This design was run with a modified .lib file in place of the original IHP SG13G2 PDK's. Gate delays, capacitances and power were changed (see the excerpt below), so these are not the results of the original IHP SG13G2. The PDK's .lef, .gds and wire RC files are unchanged.

--- config.mk ---
export PLATFORM = ihp-sg13g2
export DESIGN_NAME = mips_multicycle_flat
export DESIGN_NICKNAME = d
export VERILOG_FILES = /design/src/rtl/mips_multicycle_if.sv /design/src/rtl/mips_multicycle.sv /design/src/flat_wrapper.sv
export SDC_FILE = /design/constraint.sdc
export NUM_CORES = 2
export LEC_CHECK = 0
export ABC_AREA = 1
export ABC_CLOCK_PERIOD_IN_PS = 23800
export BUFFER_PORTS_ARGS = -buffer_cell sg13g2_buf_2
export CELL_PAD_IN_SITES_DETAIL_PLACEMENT = 2
export CELL_PAD_IN_SITES_GLOBAL_PLACEMENT = 2
export CORE_MARGIN = 20
export CORE_UTILIZATION = 37
export CTS_CLUSTER_DIAMETER = 60
export DETAILED_ROUTE_END_ITERATION = 7
export GPL_TIMING_DRIVEN = 0
export LIB_FILES = /design/modified/sg13g2_stdcell_typ_1p20V_25C.lib
export PLACE_DENSITY = 0.89
export SLEW_MARGIN = 0
export SYNTH_ARGS = -nofsm -noshare
export SYNTH_HDL_FRONTEND = slang
export SYNTH_SLANG_ARGS = --single-unit
export TNS_END_PERCENT = 5
--- constraint.sdc ---
create_clock -name clk -period 23.8 [get_ports clk]
set_input_delay 4.76 -clock clk [delete_from_list [all_inputs] [get_ports clk]]
set_output_delay 4.76 -clock clk [all_outputs]
set_load 0.005 [all_outputs]
--- src/rtl/mips_multicycle_if.sv ---
// mips_multicycle_if: unified instruction/data memory port for mips_multicycle.
// One request at a time; an access completes at the clock edge where req & ready.
//   req    master->slave  access request, held until completion
//   we     master->slave  1 = write, 0 = read
//   addr   master->slave  word address (ADDR_W bits)
//   wdata  master->slave  store data
//   rdata  slave->master  read data, valid in the cycle ready=1
//   ready  slave->master  completes the pending access
interface mips_multicycle_if #(
   parameter int unsigned ADDR_W = 10
) ();
   logic              req;
   logic              we;
   logic [ADDR_W-1:0] addr;
   logic [31:0]       wdata;
   logic [31:0]       rdata;
   logic              ready;

   modport master (output req, we, addr, wdata, input rdata, ready);
   modport slave  (input req, we, addr, wdata, output rdata, ready);
endinterface

--- src/rtl/mips_multicycle.sv ---
// mips_multicycle: multi-cycle MIPS-I subset core (FETCH/DECODE/EXEC/MEM/WB/HALT) with its own
// 32x32 register file and ALU, sharing one req/ready memory port for fetches and data.
// Ports:
//   clk     rising-edge clock
//   rst     asynchronous active-high reset
//   mem     unified memory port (master side of mips_multicycle_if)
//   pc_o    current PC (debug)
//   halted  sticky, set when an illegal opcode/funct is decoded; cleared only by reset
// Optional feature: define MIPS_MC_EXT_ISA_EN to add slt, bne, jal and jr; without it those
// encodings are illegal and halt the core.
module mips_multicycle #(
   parameter int unsigned ADDR_W   = 10,
   parameter logic [31:0] RESET_PC = 32'h0
) (
   input  logic                     clk,
   input  logic                     rst,
   mips_multicycle_if.master        mem,
   output logic [31:0]              pc_o,
   output logic                     halted
);

   localparam logic [5:0] OpRtype = 6'h00;
   localparam logic [5:0] OpJ     = 6'h02;
   localparam logic [5:0] OpBeq   = 6'h04;
   localparam logic [5:0] OpOri   = 6'h0D;
   localparam logic [5:0] OpLui   = 6'h0F;
   localparam logic [5:0] OpLw    = 6'h23;
   localparam logic [5:0] OpSw    = 6'h2B;
   localparam logic [5:0] FnAddu  = 6'h21;
   localparam logic [5:0] FnSubu  = 6'h23;
   localparam logic [5:0] FnAnd   = 6'h24;
   localparam logic [5:0] FnOr    = 6'h25;
`ifdef MIPS_MC_EXT_ISA_EN
   localparam logic [5:0] OpJal   = 6'h03;
   localparam logic [5:0] OpBne   = 6'h05;
   localparam logic [5:0] FnJr    = 6'h08;
   localparam logic [5:0] FnSlt   = 6'h2A;
`endif

   typedef enum logic [2:0] {StFetch, StDecode, StExec, StMem, StWb, StHalt} state_e;

   state_e      state_q, state_d;
   logic [31:0] pc_q, pc_d, ir_q, ir_d, a_q, a_d, b_q, b_d;
   logic [31:0] alu_q, alu_d, mdr_q, mdr_d;
   logic        halted_q, halted_d;
   logic [31:0] rf_q [32];

   logic              req, we, legal, rf_we;
   logic [ADDR_W-1:0] addr;
   logic [4:0]        rf_waddr;
   logic [31:0]       rf_wdata, r_res;

   logic [5:0]  op, funct;
   logic [4:0]  rs, rt, rd;
   logic [15:0] imm;
   logic [31:0] sext_imm;
   logic        unused_shamt;

   assign op           = ir_q[31:26];
   assign rs           = ir_q[25:21];
   assign rt           = ir_q[20:16];
   assign rd           = ir_q[15:11];
   assign funct        = ir_q[5:0];
   assign imm          = ir_q[15:0];
   assign sext_imm     = {{16{imm[15]}}, imm};
   assign unused_shamt = ^ir_q[10:6];

   always_comb begin
      legal = 1'b0;
      case (op)
         OpRtype: begin
            case (funct)
               FnAddu, FnSubu, FnAnd, FnOr: legal = 1'b1;
`ifdef MIPS_MC_EXT_ISA_EN
               FnSlt, FnJr:                 legal = 1'b1;
`endif
               default:                     legal = 1'b0;
            endcase
         end
         OpJ, OpBeq, OpOri, OpLui, OpLw, OpSw: legal = 1'b1;
`ifdef MIPS_MC_EXT_ISA_EN
         OpJal, OpBne:                         legal = 1'b1;
`endif
         default:                              legal = 1'b0;
      endcase
   end

   always_comb begin
      r_res = '0;
      case (funct)
         FnAddu:  r_res = a_q + b_q;
         FnSubu:  r_res = a_q - b_q;
         FnAnd:   r_res = a_q & b_q;
         FnOr:    r_res = a_q | b_q;
`ifdef MIPS_MC_EXT_ISA_EN
         FnSlt:   r_res = {31'b0, $signed(a_q) < $signed(b_q)};
`endif
         default: r_res = '0;
      endcase
   end

   always_comb begin
      state_d  = state_q;
      pc_d     = pc_q;
      ir_d     = ir_q;
      a_d      = a_q;
      b_d      = b_q;
      alu_d    = alu_q;
      mdr_d    = mdr_q;
      halted_d = halted_q;
      req      = 1'b0;
      we       = 1'b0;
      addr     = pc_q[ADDR_W+1:2];
      rf_we    = 1'b0;
      rf_waddr = rt;
      rf_wdata = alu_q;
      unique case (state_q)
         StFetch: begin
            req = 1'b1;
            if (mem.ready) begin
               ir_d    = mem.rdata;
               pc_d    = pc_q + 32'd4;
               state_d = StDecode;
            end
         end
         StDecode: begin
            a_d   = rf_q[rs];
            b_d   = rf_q[rt];
            // Branch target precomputed here; pc_q already points at the next instruction.
            alu_d = pc_q + {sext_imm[29:0], 2'b00};
            if (legal) begin
               state_d = StExec;
            end else begin
               state_d  = StHalt;
               halted_d = 1'b1;
            end
         end
         StExec: begin
            state_d = StFetch;
            case (op)
               OpRtype: begin
`ifdef MIPS_MC_EXT_ISA_EN
                  if (funct == FnJr) begin
                     pc_d = a_q;
                  end else begin
                     alu_d   = r_res;
                     state_d = StWb;
                  end
`else
                  alu_d   = r_res;
                  state_d = StWb;
`endif
               end
               OpOri: begin
                  alu_d   = a_q | {16'h0, imm};
                  state_d = StWb;
               end
               OpLui: begin
                  alu_d   = {imm, 16'h0};
                  state_d = StWb;
               end
               OpLw, OpSw: begin
                  alu_d   = a_q + sext_imm;
                  state_d = StMem;
               end
               OpBeq: if (a_q == b_q) pc_d = alu_q;
               OpJ:   pc_d = {pc_q[31:28], ir_q[25:0], 2'b00};
`ifdef MIPS_MC_EXT_ISA_EN
               OpBne: if (a_q != b_q) pc_d = alu_q;
               OpJal: begin
                  // Link write happens in EXEC; pc_q already holds the return address.
                  rf_we    = 1'b1;
                  rf_waddr = 5'd31;
                  rf_wdata = pc_q;
                  pc_d     = {pc_q[31:28], ir_q[25:0], 2'b00};
               end
`endif
               default: state_d = StHalt;
            endcase
         end
         StMem: begin
            req  = 1'b1;
            we   = (op == OpSw);
            addr = alu_q[ADDR_W+1:2];
            if (mem.ready) begin
               if (op == OpSw) begin
                  state_d = StFetch;
               end else begin
                  mdr_d   = mem.rdata;
                  state_d = StWb;
               end
            end
         end
         StWb: begin
            rf_we    = 1'b1;
            rf_waddr = (op == OpRtype) ? rd : rt;
            rf_wdata = (op == OpLw) ? mdr_q : alu_q;
            state_d  = StFetch;
         end
         StHalt:  halted_d = 1'b1;
         default: state_d  = StHalt;
      endcase
   end

   always_ff @(posedge clk or posedge rst) begin
      if (rst) begin
         state_q  <= StFetch;
         pc_q     <= RESET_PC;
         ir_q     <= '0;
         a_q      <= '0;
         b_q      <= '0;
         alu_q    <= '0;
         mdr_q    <= '0;
         halted_q <= 1'b0;
         for (int i = 0; i < 32; i++) rf_q[i] <= '0;
      end else begin
         state_q  <= state_d;
         pc_q     <= pc_d;
         ir_q     <= ir_d;
         a_q      <= a_d;
         b_q      <= b_d;
         alu_q    <= alu_d;
         mdr_q    <= mdr_d;
         halted_q <= halted_d;
         if (rf_we && (rf_waddr != 5'd0)) rf_q[rf_waddr] <= rf_wdata;
      end
   end

   // Request is gated by reset so an in-flight access is abandoned immediately.
   assign mem.req   = req & ~rst;
   assign mem.we    = we;
   assign mem.addr  = addr;
   assign mem.wdata = b_q;
   assign pc_o      = pc_q;
   assign halted    = halted_q;

endmodule
--- src/flat_wrapper.sv ---
// flat-port wrapper written by rule: the top's interface ports become plain ports
module mips_multicycle_flat 
#(
   parameter int unsigned ADDR_W   = 10,
   parameter logic [31:0] RESET_PC = 32'h0
)
  (clk, rst, pc_o, halted, mem_req, mem_we, mem_addr, mem_wdata, mem_rdata, mem_ready);
  mips_multicycle_if #(.ADDR_W(ADDR_W)) mem_i ();
  input  logic clk;
  input  logic rst;
  output logic [31:0] pc_o;
  output logic halted;
  output wire logic [$bits(mem_i.req)-1:0] mem_req;
  output wire logic [$bits(mem_i.we)-1:0] mem_we;
  output wire logic [$bits(mem_i.addr)-1:0] mem_addr;
  output wire logic [$bits(mem_i.wdata)-1:0] mem_wdata;
  input wire logic [$bits(mem_i.rdata)-1:0] mem_rdata;
  input wire logic [$bits(mem_i.ready)-1:0] mem_ready;
  assign mem_req = mem_i.req;
  assign mem_we = mem_i.we;
  assign mem_addr = mem_i.addr;
  assign mem_wdata = mem_i.wdata;
  assign mem_i.rdata = mem_rdata;
  assign mem_i.ready = mem_ready;
  mips_multicycle #(.ADDR_W(ADDR_W), .RESET_PC(RESET_PC)) u_core (.clk(clk), .rst(rst), .mem(mem_i), .pc_o(pc_o), .halted(halted));
endmodule
--- ihp-sg13g2_excerpts/config.mk ---
# From ihp-sg13g2/config.mk (excerpt)
# The design's config.mk overrides what is set with ?=.
export DONT_USE_CELLS += \
sg13g2_lgcp_1 \
sg13g2_sighold \
sg13g2_slgcp_1 \
sg13g2_dfrbp_2
export MIN_ROUTING_LAYER    ?= Metal2
export MAX_ROUTING_LAYER    ?= Metal5
--- ihp-sg13g2_excerpts/tech.lef ---
# From ihp-sg13g2/lef/sg13g2_tech.lef (excerpt)
LAYER Metal1
  TYPE ROUTING ;
  DIRECTION HORIZONTAL ;
  PITCH 0.42 ;
  WIDTH 0.16 ;
END Metal1
LAYER Metal2
  TYPE ROUTING ;
  DIRECTION VERTICAL ;
  PITCH 0.48 ;
  WIDTH 0.20 ;
END Metal2
LAYER Metal3
  TYPE ROUTING ;
  DIRECTION HORIZONTAL ;
  PITCH 0.42 ;
  WIDTH 0.20 ;
END Metal3
LAYER Metal4
  TYPE ROUTING ;
  DIRECTION VERTICAL ;
  PITCH 0.48 ;
  WIDTH 0.20 ;
END Metal4
LAYER Metal5
  TYPE ROUTING ;
  DIRECTION HORIZONTAL ;
  PITCH 0.42 ;
  WIDTH 0.20 ;
END Metal5
# From ihp-sg13g2/lef/sg13g2_stdcell.lef (excerpt)
SITE CoreSite
  CLASS CORE ;
  SIZE 0.48 BY 3.78 ;
END CoreSite
--- ihp-sg13g2_excerpts/setRC.tcl ---
# From ihp-sg13g2/setRC.tcl (excerpt)
# kohm/um and pF/um, for estimates until the routed wires are extracted.
set_layer_rc -layer Metal2 -resistance 2.53519E-03 -capacitance 1.69121E-04
set_layer_rc -layer Metal3 -resistance 1.54329E-03 -capacitance 1.82832E-04
set_layer_rc -layer Metal4 -resistance 6.31424E-04 -capacitance 1.66454E-04
set_layer_rc -layer Metal5 -resistance 6.84051E-04 -capacitance 8.57431E-05
set_wire_rc -signal -resistance 2.07259E-03 -capacitance 1.73072E-04
set_wire_rc -clock -resistance 2.48603E-03 -capacitance 1.44812E-04
--- ihp-sg13g2_excerpts/modified/cells.lib ---
/* Modified .lib (not the original IHP SG13G2 values) */
/* An excerpt, not the whole library; the values are the modified ones that the flow read. Cells:
   for some kinds of gate, the type with the most total area after synthesis. Some cells of the
   worst setup path after synthesis are included. Some of that path's arcs have their delay table,
   with only the index points near the path's slews and loads. Where several tables fit an arc's
   edges, the slowest sets its delay; tables that set no delay on this path are left out. Further
   tables are examples, with their first few index points only. Everything else is left out. */
/* /design/modified/sg13g2_stdcell_typ_1p20V_25C.lib (modified) */
library (sg13g2_stdcell_typ_1p20V_25C) {
  delay_model : table_lookup;
  capacitive_load_unit (1,pf);
  leakage_power_unit : "1pW";
  time_unit : "1ns";
  voltage_unit : "1V";
  nom_voltage : 1.2;
  power_lut_template (POWER_7x7ds1) {
    variable_1 : input_transition_time;
    variable_2 : total_output_net_capacitance;
  }
  lu_table_template (TIMING_DELAY_7x7ds1) {
    variable_1 : input_net_transition;
    variable_2 : total_output_net_capacitance;
  }
  power_lut_template (passive_POWER_7x1ds1) {
    variable_1 : input_transition_time;
  }
  cell (sg13g2_a21oi_1) {
    area : 9.072;
    cell_leakage_power : 74.41;
    pin (Y) {
      direction : "output";
      function : "!((A1*A2)+B1)";
      timing () {
        related_pin : "B1";
        timing_sense : negative_unate;
        timing_type : combinational;
        when : "(A1 * !A2)";
        cell_rise (TIMING_DELAY_7x7ds1) {
          index_1 ("0.0186, 0.0966");
          index_2 ("0.001, 0.0234");
          values ( \
            "0.0349589, 0.140527", \
            "0.0564646, 0.168364" \
          );
        }
      }
      internal_power () {
        related_pin : "B1";
        rise_power (POWER_7x7ds1) {
          index_1 ("0.0186, 0.0966");
          index_2 ("0.001, 0.0234, 0.039");
          values ( \
            "0.00174178, 0.0020893, 0.00205724", \
            "0.00169561, 0.00189601, 0.00193331" \
          );
        }
      }
    }
    pin (A1) {
      direction : "input";
      capacitance : 0.00334545;
    }
    pin (A2) {
      direction : "input";
      capacitance : 0.00338493;
    }
    pin (B1) {
      direction : "input";
      capacitance : 0.0031949;
    }
  }
  cell (sg13g2_and3_1) {
    area : 12.7008;
    cell_leakage_power : 107.063;
    pin (X) {
      direction : "output";
      function : "(A*B*C)";
      timing () {
        related_pin : "A";
        timing_sense : positive_unate;
        timing_type : combinational;
        cell_rise (TIMING_DELAY_7x7ds1) {
          index_1 ("0.0186, 0.0966");
          index_2 ("0.001, 0.0234, 0.039");
          values ( \
            "0.0710213, 0.130751, 0.165482", \
            "0.096143, 0.156276, 0.191235" \
          );
        }
      }
    }
    pin (A) {
      direction : "input";
      capacitance : 0.00347394;
    }
    pin (B) {
      direction : "input";
      capacitance : 0.00344474;
    }
    pin (C) {
      direction : "input";
      capacitance : 0.0034558;
    }
  }
  cell (sg13g2_buf_1) {
    area : 7.2576;
    cell_leakage_power : 132.38;
    pin (X) {
      direction : "output";
      function : "A";
      timing () {
        related_pin : "A";
        timing_sense : positive_unate;
        timing_type : combinational;
        cell_rise (TIMING_DELAY_7x7ds1) {
          index_1 ("0.0186, 0.0966");
          index_2 ("0.001, 0.0234");
          values ( \
            "0.0283295, 0.0657295", \
            "0.0472954, 0.08506" \
          );
        }
      }
    }
    pin (A) {
      direction : "input";
      capacitance : 0.00285187;
    }
  }
  cell (sg13g2_dfrbpq_1) {
    area : 48.9888;
    cell_leakage_power : 408.413;
    pin (Q) {
      direction : "output";
      function : "IQ";
      timing () {
        related_pin : "CLK";
        timing_sense : non_unate;
        timing_type : rising_edge;
        cell_rise (TIMING_DELAY_7x7ds1) {
          index_1 ("0.0186, 0.0966, 0.174");
          index_2 ("0.001, 0.0234, 0.039");
          values ( \
            "0.14537, 0.206047, 0.246331", \
            "0.180311, 0.241523, 0.281915", \
            "0.204183, 0.265283, 0.305664" \
          );
        }
      }
    }
    pin (CLK) {
      direction : "input";
      capacitance : 0.00293586;
      internal_power () {
        rise_power (passive_POWER_7x1ds1) {
          index_1 ("0.0186, 0.0966");
          values ( \
            "0.0163493, 0.0157775" \
          );
        }
      }
    }
    pin (D) {
      direction : "input";
      capacitance : 0.0015048;
    }
    pin (RESET_B) {
      direction : "input";
      capacitance : 0.00539186;
    }
    ff (IQ,IQN) {
      clear : "RESET_B'";
      clocked_on : "CLK";
      next_state : "D";
    }
  }
  cell (sg13g2_inv_1) {
    area : 5.4432;
    cell_leakage_power : 76.8639;
    pin (Y) {
      direction : "output";
      function : "!(A)";
      timing () {
        related_pin : "A";
        timing_sense : negative_unate;
        timing_type : combinational;
        cell_rise (TIMING_DELAY_7x7ds1) {
          index_1 ("0.0186, 0.0966");
          index_2 ("0.001, 0.0234");
          values ( \
            "0.01748, 0.0721624", \
            "0.0338584, 0.108272" \
          );
        }
      }
    }
    pin (A) {
      direction : "input";
      capacitance : 0.00367034;
    }
  }
  cell (sg13g2_mux2_1) {
    area : 18.144;
    cell_leakage_power : 194.608;
    pin (X) {
      direction : "output";
      function : "(!S*A0)+(S*A1)";
      timing () {
        related_pin : "A0";
        timing_sense : positive_unate;
        timing_type : combinational;
        cell_rise (TIMING_DELAY_7x7ds1) {
          index_1 ("0.0186, 0.0966, 0.174");
          index_2 ("0.001, 0.0234");
          values ( \
            "0.0653205, 0.123709", \
            "0.0946831, 0.153347", \
            "0.114664, 0.174066" \
          );
        }
      }
    }
    pin (A0) {
      direction : "input";
      capacitance : 0.00350349;
    }
    pin (A1) {
      direction : "input";
      capacitance : 0.00363461;
    }
    pin (S) {
      direction : "input";
      capacitance : 0.00636339;
    }
  }
  cell (sg13g2_nand2_1) {
    area : 7.2576;
    cell_leakage_power : 82.0581;
    pin (Y) {
      direction : "output";
      function : "!(A*B)";
      timing () {
        related_pin : "A";
        timing_sense : negative_unate;
        timing_type : combinational;
        cell_rise (TIMING_DELAY_7x7ds1) {
          index_1 ("0.0186, 0.0966, 0.174");
          index_2 ("0.001, 0.0234, 0.039");
          values ( \
            "0.0218093, 0.0833859, 0.124892", \
            "0.0419574, 0.124332, 0.167319", \
            "0.0520121, 0.156776, 0.204897" \
          );
        }
      }
    }
    pin (A) {
      direction : "input";
      capacitance : 0.00277049;
    }
    pin (B) {
      direction : "input";
      capacitance : 0.002859;
    }
  }
  cell (sg13g2_nor2_1) {
    area : 7.2576;
    cell_leakage_power : 65.5096;
    pin (Y) {
      direction : "output";
      function : "!(A+B)";
      timing () {
        related_pin : "A";
        timing_sense : negative_unate;
        timing_type : combinational;
        cell_rise (TIMING_DELAY_7x7ds1) {
          index_1 ("0.0186, 0.0966, 0.174");
          index_2 ("0.001, 0.0234, 0.039");
          values ( \
            "0.0234908, 0.0968335, 0.14711", \
            "0.0367419, 0.114262, 0.164708", \
            "0.0439421, 0.12947, 0.180559" \
          );
        }
      }
      internal_power () {
        related_pin : "B";
        rise_power (POWER_7x7ds1) {
          index_1 ("0.0186, 0.0966, 0.174");
          index_2 ("0.001, 0.0234, 0.039");
          values ( \
            "0.00259791, 0.00308382, 0.00308673", \
            "0.00250089, 0.00278923, 0.00283054", \
            "0.0026801, 0.00276351, 0.00278565" \
          );
        }
      }
    }
    pin (A) {
      direction : "input";
      capacitance : 0.00291905;
    }
    pin (B) {
      direction : "input";
      capacitance : 0.0028023;
    }
  }
  cell (sg13g2_o21ai_1) {
    area : 9.072;
    cell_leakage_power : 112.71;
    pin (Y) {
      direction : "output";
      function : "!((A1+A2)*B1)";
      timing () {
        related_pin : "A1";
        timing_sense : negative_unate;
        timing_type : combinational;
        cell_rise (TIMING_DELAY_7x7ds1) {
          index_1 ("0.0186, 0.0966");
          index_2 ("0.001, 0.0234");
          values ( \
            "0.0581521, 0.194555", \
            "0.082953, 0.222748" \
          );
        }
      }
    }
    pin (A1) {
      direction : "input";
      capacitance : 0.00370871;
    }
    pin (A2) {
      direction : "input";
      capacitance : 0.00367466;
    }
    pin (B1) {
      direction : "input";
      capacitance : 0.00353059;
    }
  }
  cell (sg13g2_xnor2_1) {
    area : 14.5152;
    cell_leakage_power : 247.354;
    pin (Y) {
      direction : "output";
      function : "!(A^B)";
      timing () {
        related_pin : "A";
        timing_sense : non_unate;
        timing_type : combinational;
        cell_rise (TIMING_DELAY_7x7ds1) {
          index_1 ("0.0186, 0.0966, 0.174");
          index_2 ("0.001, 0.0234, 0.039");
          values ( \
            "0.0533082, 0.182687, 0.27082", \
            "0.080299, 0.214211, 0.302701", \
            "0.0970663, 0.24144, 0.330694" \
          );
        }
      }
    }
    pin (A) {
      direction : "input";
      capacitance : 0.00826403;
    }
    pin (B) {
      direction : "input";
      capacitance : 0.00747982;
    }
  }
}
# results with the modified .lib
-- Use of the excerpt's cells after synthesis
- cells by type (cell ; count ; area (um^2)):
    dfrbpq_1 ; 1188 ; 58198.7
    nor2_1 ; 2367 ; 17178.7
    a21oi_1 ; 1844 ; 16728.8
    buf_1 ; 872 ; 6328.6
    inv_1 ; 880 ; 4790.0
    o21ai_1 ; 321 ; 2912.1
    nand2_1 ; 178 ; 1291.9
    xnor2_1 ; 25 ; 362.9
    and3_1 ; 24 ; 304.8
    mux2_1 ; 6 ; 108.9
    types not in the excerpt (23) ; 1857 ; 19752.1
    all cells ; 9562 ; 127957.5

-- Slew, load and delay along the worst setup path after synthesis
Ideal clock, no wire load.
- path type: in2out
- arrival at the input port: 4.7600 ns
- arc by arc (cell ; pins ; edge in and out ; input slew (ns) ; load capacitance (pF) ; arc delay (ns) ; output arrival (ns)):
    a21oi_1 ; B1->Y ; fall->rise ; 0.0000 ; 0.0050 ; 0.0484 ; 4.8084
- data arrival time: 4.8084 ns
- required time: 19.0400 ns
- slack: 14.2316 ns

# results with the modified .lib
==> results.sh <==
export IMPL_power_density_mw_per_mm2=107
export IMPL_taps=0
export IMPL_cts_root_buf="buf_16"
export IMPL_vias=103000
export IMPL_violations="design-rule violations, max-fanout violations"
export IMPL_syn2layout_area_growth_pct=16.2
export IMPL_dieArea_sq_mm=0.394
export IMPL_grt_max_degree=9
export IMPL_avgViaCountPerCell=9.36
export IMPL_gp_congestion=0.828
export IMPL_cts_tree="done"
export IMPL_syn_area_per_cell_sq_um=13.4
export IMPL_drv_slew=0
export IMPL_synthCells=9562
export IMPL_clockBufferDepth=4
export IMPL_htreeDepth=5
export IMPL_rsz0062_at_grt="no"
export IMPL_cts_resized=0
export IMPL_ios=112
export IMPL_hp_start="u_core.alu_q[31]"
export IMPL_die_h_microns=628
export IMPL_synth_nets=9597
export IMPL_grt_ovfl_total=0
export IMPL_post_cts_setup_buffer_count=0
export IMPL_fill_cells=22900
export IMPL_cts_sinks=1188
export IMPL_hold_class="reg2reg"
export IMPL_p_leak_nw=9930
export IMPL_dpl_cell_count=10700
export IMPL_finalHoldViolCount=0
export IMPL_post_route_util_pct=43.5
export IMPL_setup_worst_path_start="rst"
export IMPL_worstSkewPairLatency_ns=0.38
export IMPL_reg2reg_slack_ns=20.06
export IMPL_start_util_pct=37.4
export IMPL_cts_made_buffers=228
export IMPL_worstMarginPinSlew_ns=0.749
export IMPL_finalSetupViolCount=0
export IMPL_crit_arrival_ns=4.98
export IMPL_clk_pin_slew_ns=0.01
export IMPL_power_mw=15.8
export IMPL_fin_crit_ns=9.74
export IMPL_core_sq_mm=0.342
export IMPL_rows=154
export IMPL_post_dp_hpwl_microns=651000
export IMPL_grt_pass1_wl_microns=1070000
export IMPL_ir_drop_mv=2.16
export IMPL_critPathKind="in2out"
export IMPL_timing_final_crit_share_pct=40.9
export IMPL_track_usage_pct=26.2
export IMPL_ant_nets=0
export IMPL_startpoint_type="primary input"
export IMPL_instances_no_fill=11000
export IMPL_max_slew_margin_pct=70.1
export IMPL_cap_viol_max_count=0
export IMPL_crit_required_ns=19.04
export IMPL_drc=243
export IMPL_run_status="finished with violations"
export IMPL_synth_distinct_cells=33
export IMPL_postCtsHoldBufs=0
export IMPL_avgRoutedWirePerCell_microns=76.3
export IMPL_grt_pass1_vias=91100
export IMPL_end_kind="output pin"
export IMPL_fmax_mhz=103
export IMPL_dr_pass1_iters=8
export IMPL_drv_fanout=2
export IMPL_cp_max_fo=2
export IMPL_clock_skew_ns=0.0851
export IMPL_antenna_found_initial=8
export IMPL_port_buffers=111
export IMPL_die_x_microns=628
export IMPL_drt_initial_drc_count=19300
export IMPL_synth_seq_cells=1188
export IMPL_r2r_start="u_core.ir_q[18]"
export IMPL_wirelength_microns=842000
export IMPL_drive_gt1_share_pct=4.47
export IMPL_synth_flop_cell="dfrbpq_1"
export IMPL_syn_cell_area_sq_mm=0.128
export IMPL_yosys_warnings=1
export IMPL_synth_seq_area_share_pct=45.5
export IMPL_final_nets=11000
-- state kept, by name, summed over array words and instances, names as in the netlist --
name	flops
u_core.a_q	32
u_core.alu_q	32
u_core.halted	1
u_core.ir_q	32
u_core.mdr_q	32
u_core.mem.wdata	32
u_core.pc_o	32
u_core.rf_q	992
u_core.state_q	3
-- layout by cell type (no fill, tap or decap), types with 24 or more instances in the layout --
master / count
xor2_1: 25
and3_1: 24
a221oi_1: 393
inv_2: 24
buf_8: 31
o21ai_1: 321
buf_2: 138
xnor2_1: 25
buf_1: 1887
nand2_1: 178
nor4_1: 85
nor3_1: 912
a22oi_1: 129
inv_1: 880
dfrbpq_1: 1188
a21oi_1: 1844
nor2b_1: 207
nor2_1: 2367
buf_16: 244
-- metrics by stage --
| step | area [sq um] | TNS [ns] | hold slack [ns] | setup slack, ns |
|---|---|---|---|---|
| after detailed placement | 136000 | 0 | 0.243 | 14.08 |
| after floorplan | 128000 | 0 | 0.227 | 1.13 |
| final | 149000 | 0 | 0.246 | 14.06 |
| after global routing | 149000 | 0 | 0.254 | 14.05 |
| after global placement | 129000 | -6875.13 | 0.236 | -6.98 |
| after CTS | 149000 | 0 | 0.244 | 14.07 |
-- layout make-up --
| cell class | instances | area (sq um) | share of cell area [%] |
|---|---|---|---|
| Clock inverter | 33 | 290 | 0.195 |
| Multi-Input combinational cell | 6601 | 58400 | 39.3 |
| Buffer | 885 | 6520 | 4.38 |
| Sequential cell | 1188 | 58200 | 39.1 |
| Clock buffer | 295 | 11900 | 8.03 |
| Timing Repair Buffer | 1126 | 8370 | 5.63 |
| Inverter | 888 | 4890 | 3.29 |
| Antenna cell | 16 | 87.1 | 0.0586 |
-- cells by family (layout without fill, tap and decap cells) --
logic type / Yosys count / after routing / synth area share [%]
AOI/OAI and AO/OA: 2688 / 2688 / 20.9
xor gates and xnor gates: 50 / 50 / 0.567
buffers and inverters: 1773 / 3227 / 8.91
DFF: 1188 / 1188 / 45.5
muxes: 6 / 6 / 0.0851
other: 0 / 16 / 0
and+or+nand+nor: 3857 / 3857 / 24.0
-- Yosys cell counts, drive strengths merged, types with 25 or more instances --
cell type  count  area, sq um
nor2b        214         1970
nand2        185         1370
nor2        2375        17300
a221oi       393         5700
xor2          25          363
o21ai        321         2910
a22oi        129         1400
buf          885         6520
inv          888         4890
nor4          85          925
dfrbpq      1188        58200
nor3         922         8440
a21oi       1844        16700
xnor2         25          363
-- power breakdown --
part / internal, mW / switching [mW]
combinational: 1.46 / 5.40
sequential: 5.81 / 0.682
clock: 1.55 / 0.911
-- metal layers --
metal	global-route usage (%)	share of wire, %	up-vias	routed length, microns
Metal2	46.7	33	48400	280000
Metal4	19.2	23	6464	190000
Metal3	34.7	34	12200	283000
Metal1	-	-	36100	-
Metal5	6.55	11	-	89200
-- path summary, 6_finish.rpt --
path	endpoint	cells past startpoint
setup / recovery	mem_req	3
hold / removal	u_core.alu_q[31]	2
setup reg to reg	u_core.mem.wdata[4]	15
hold reg to reg	u_core.alu_q[31]	2
max in group asynchronous	u_core.rf_q[585]	9
min in group asynchronous	u_core.pc_o[28]	4
-- critical path: stages --
cell,delay [ns]
buf_2,0.04
a21oi_1,0.10
buf_2,0.07
No activity file was read; power rests on OpenSTA's default activity.
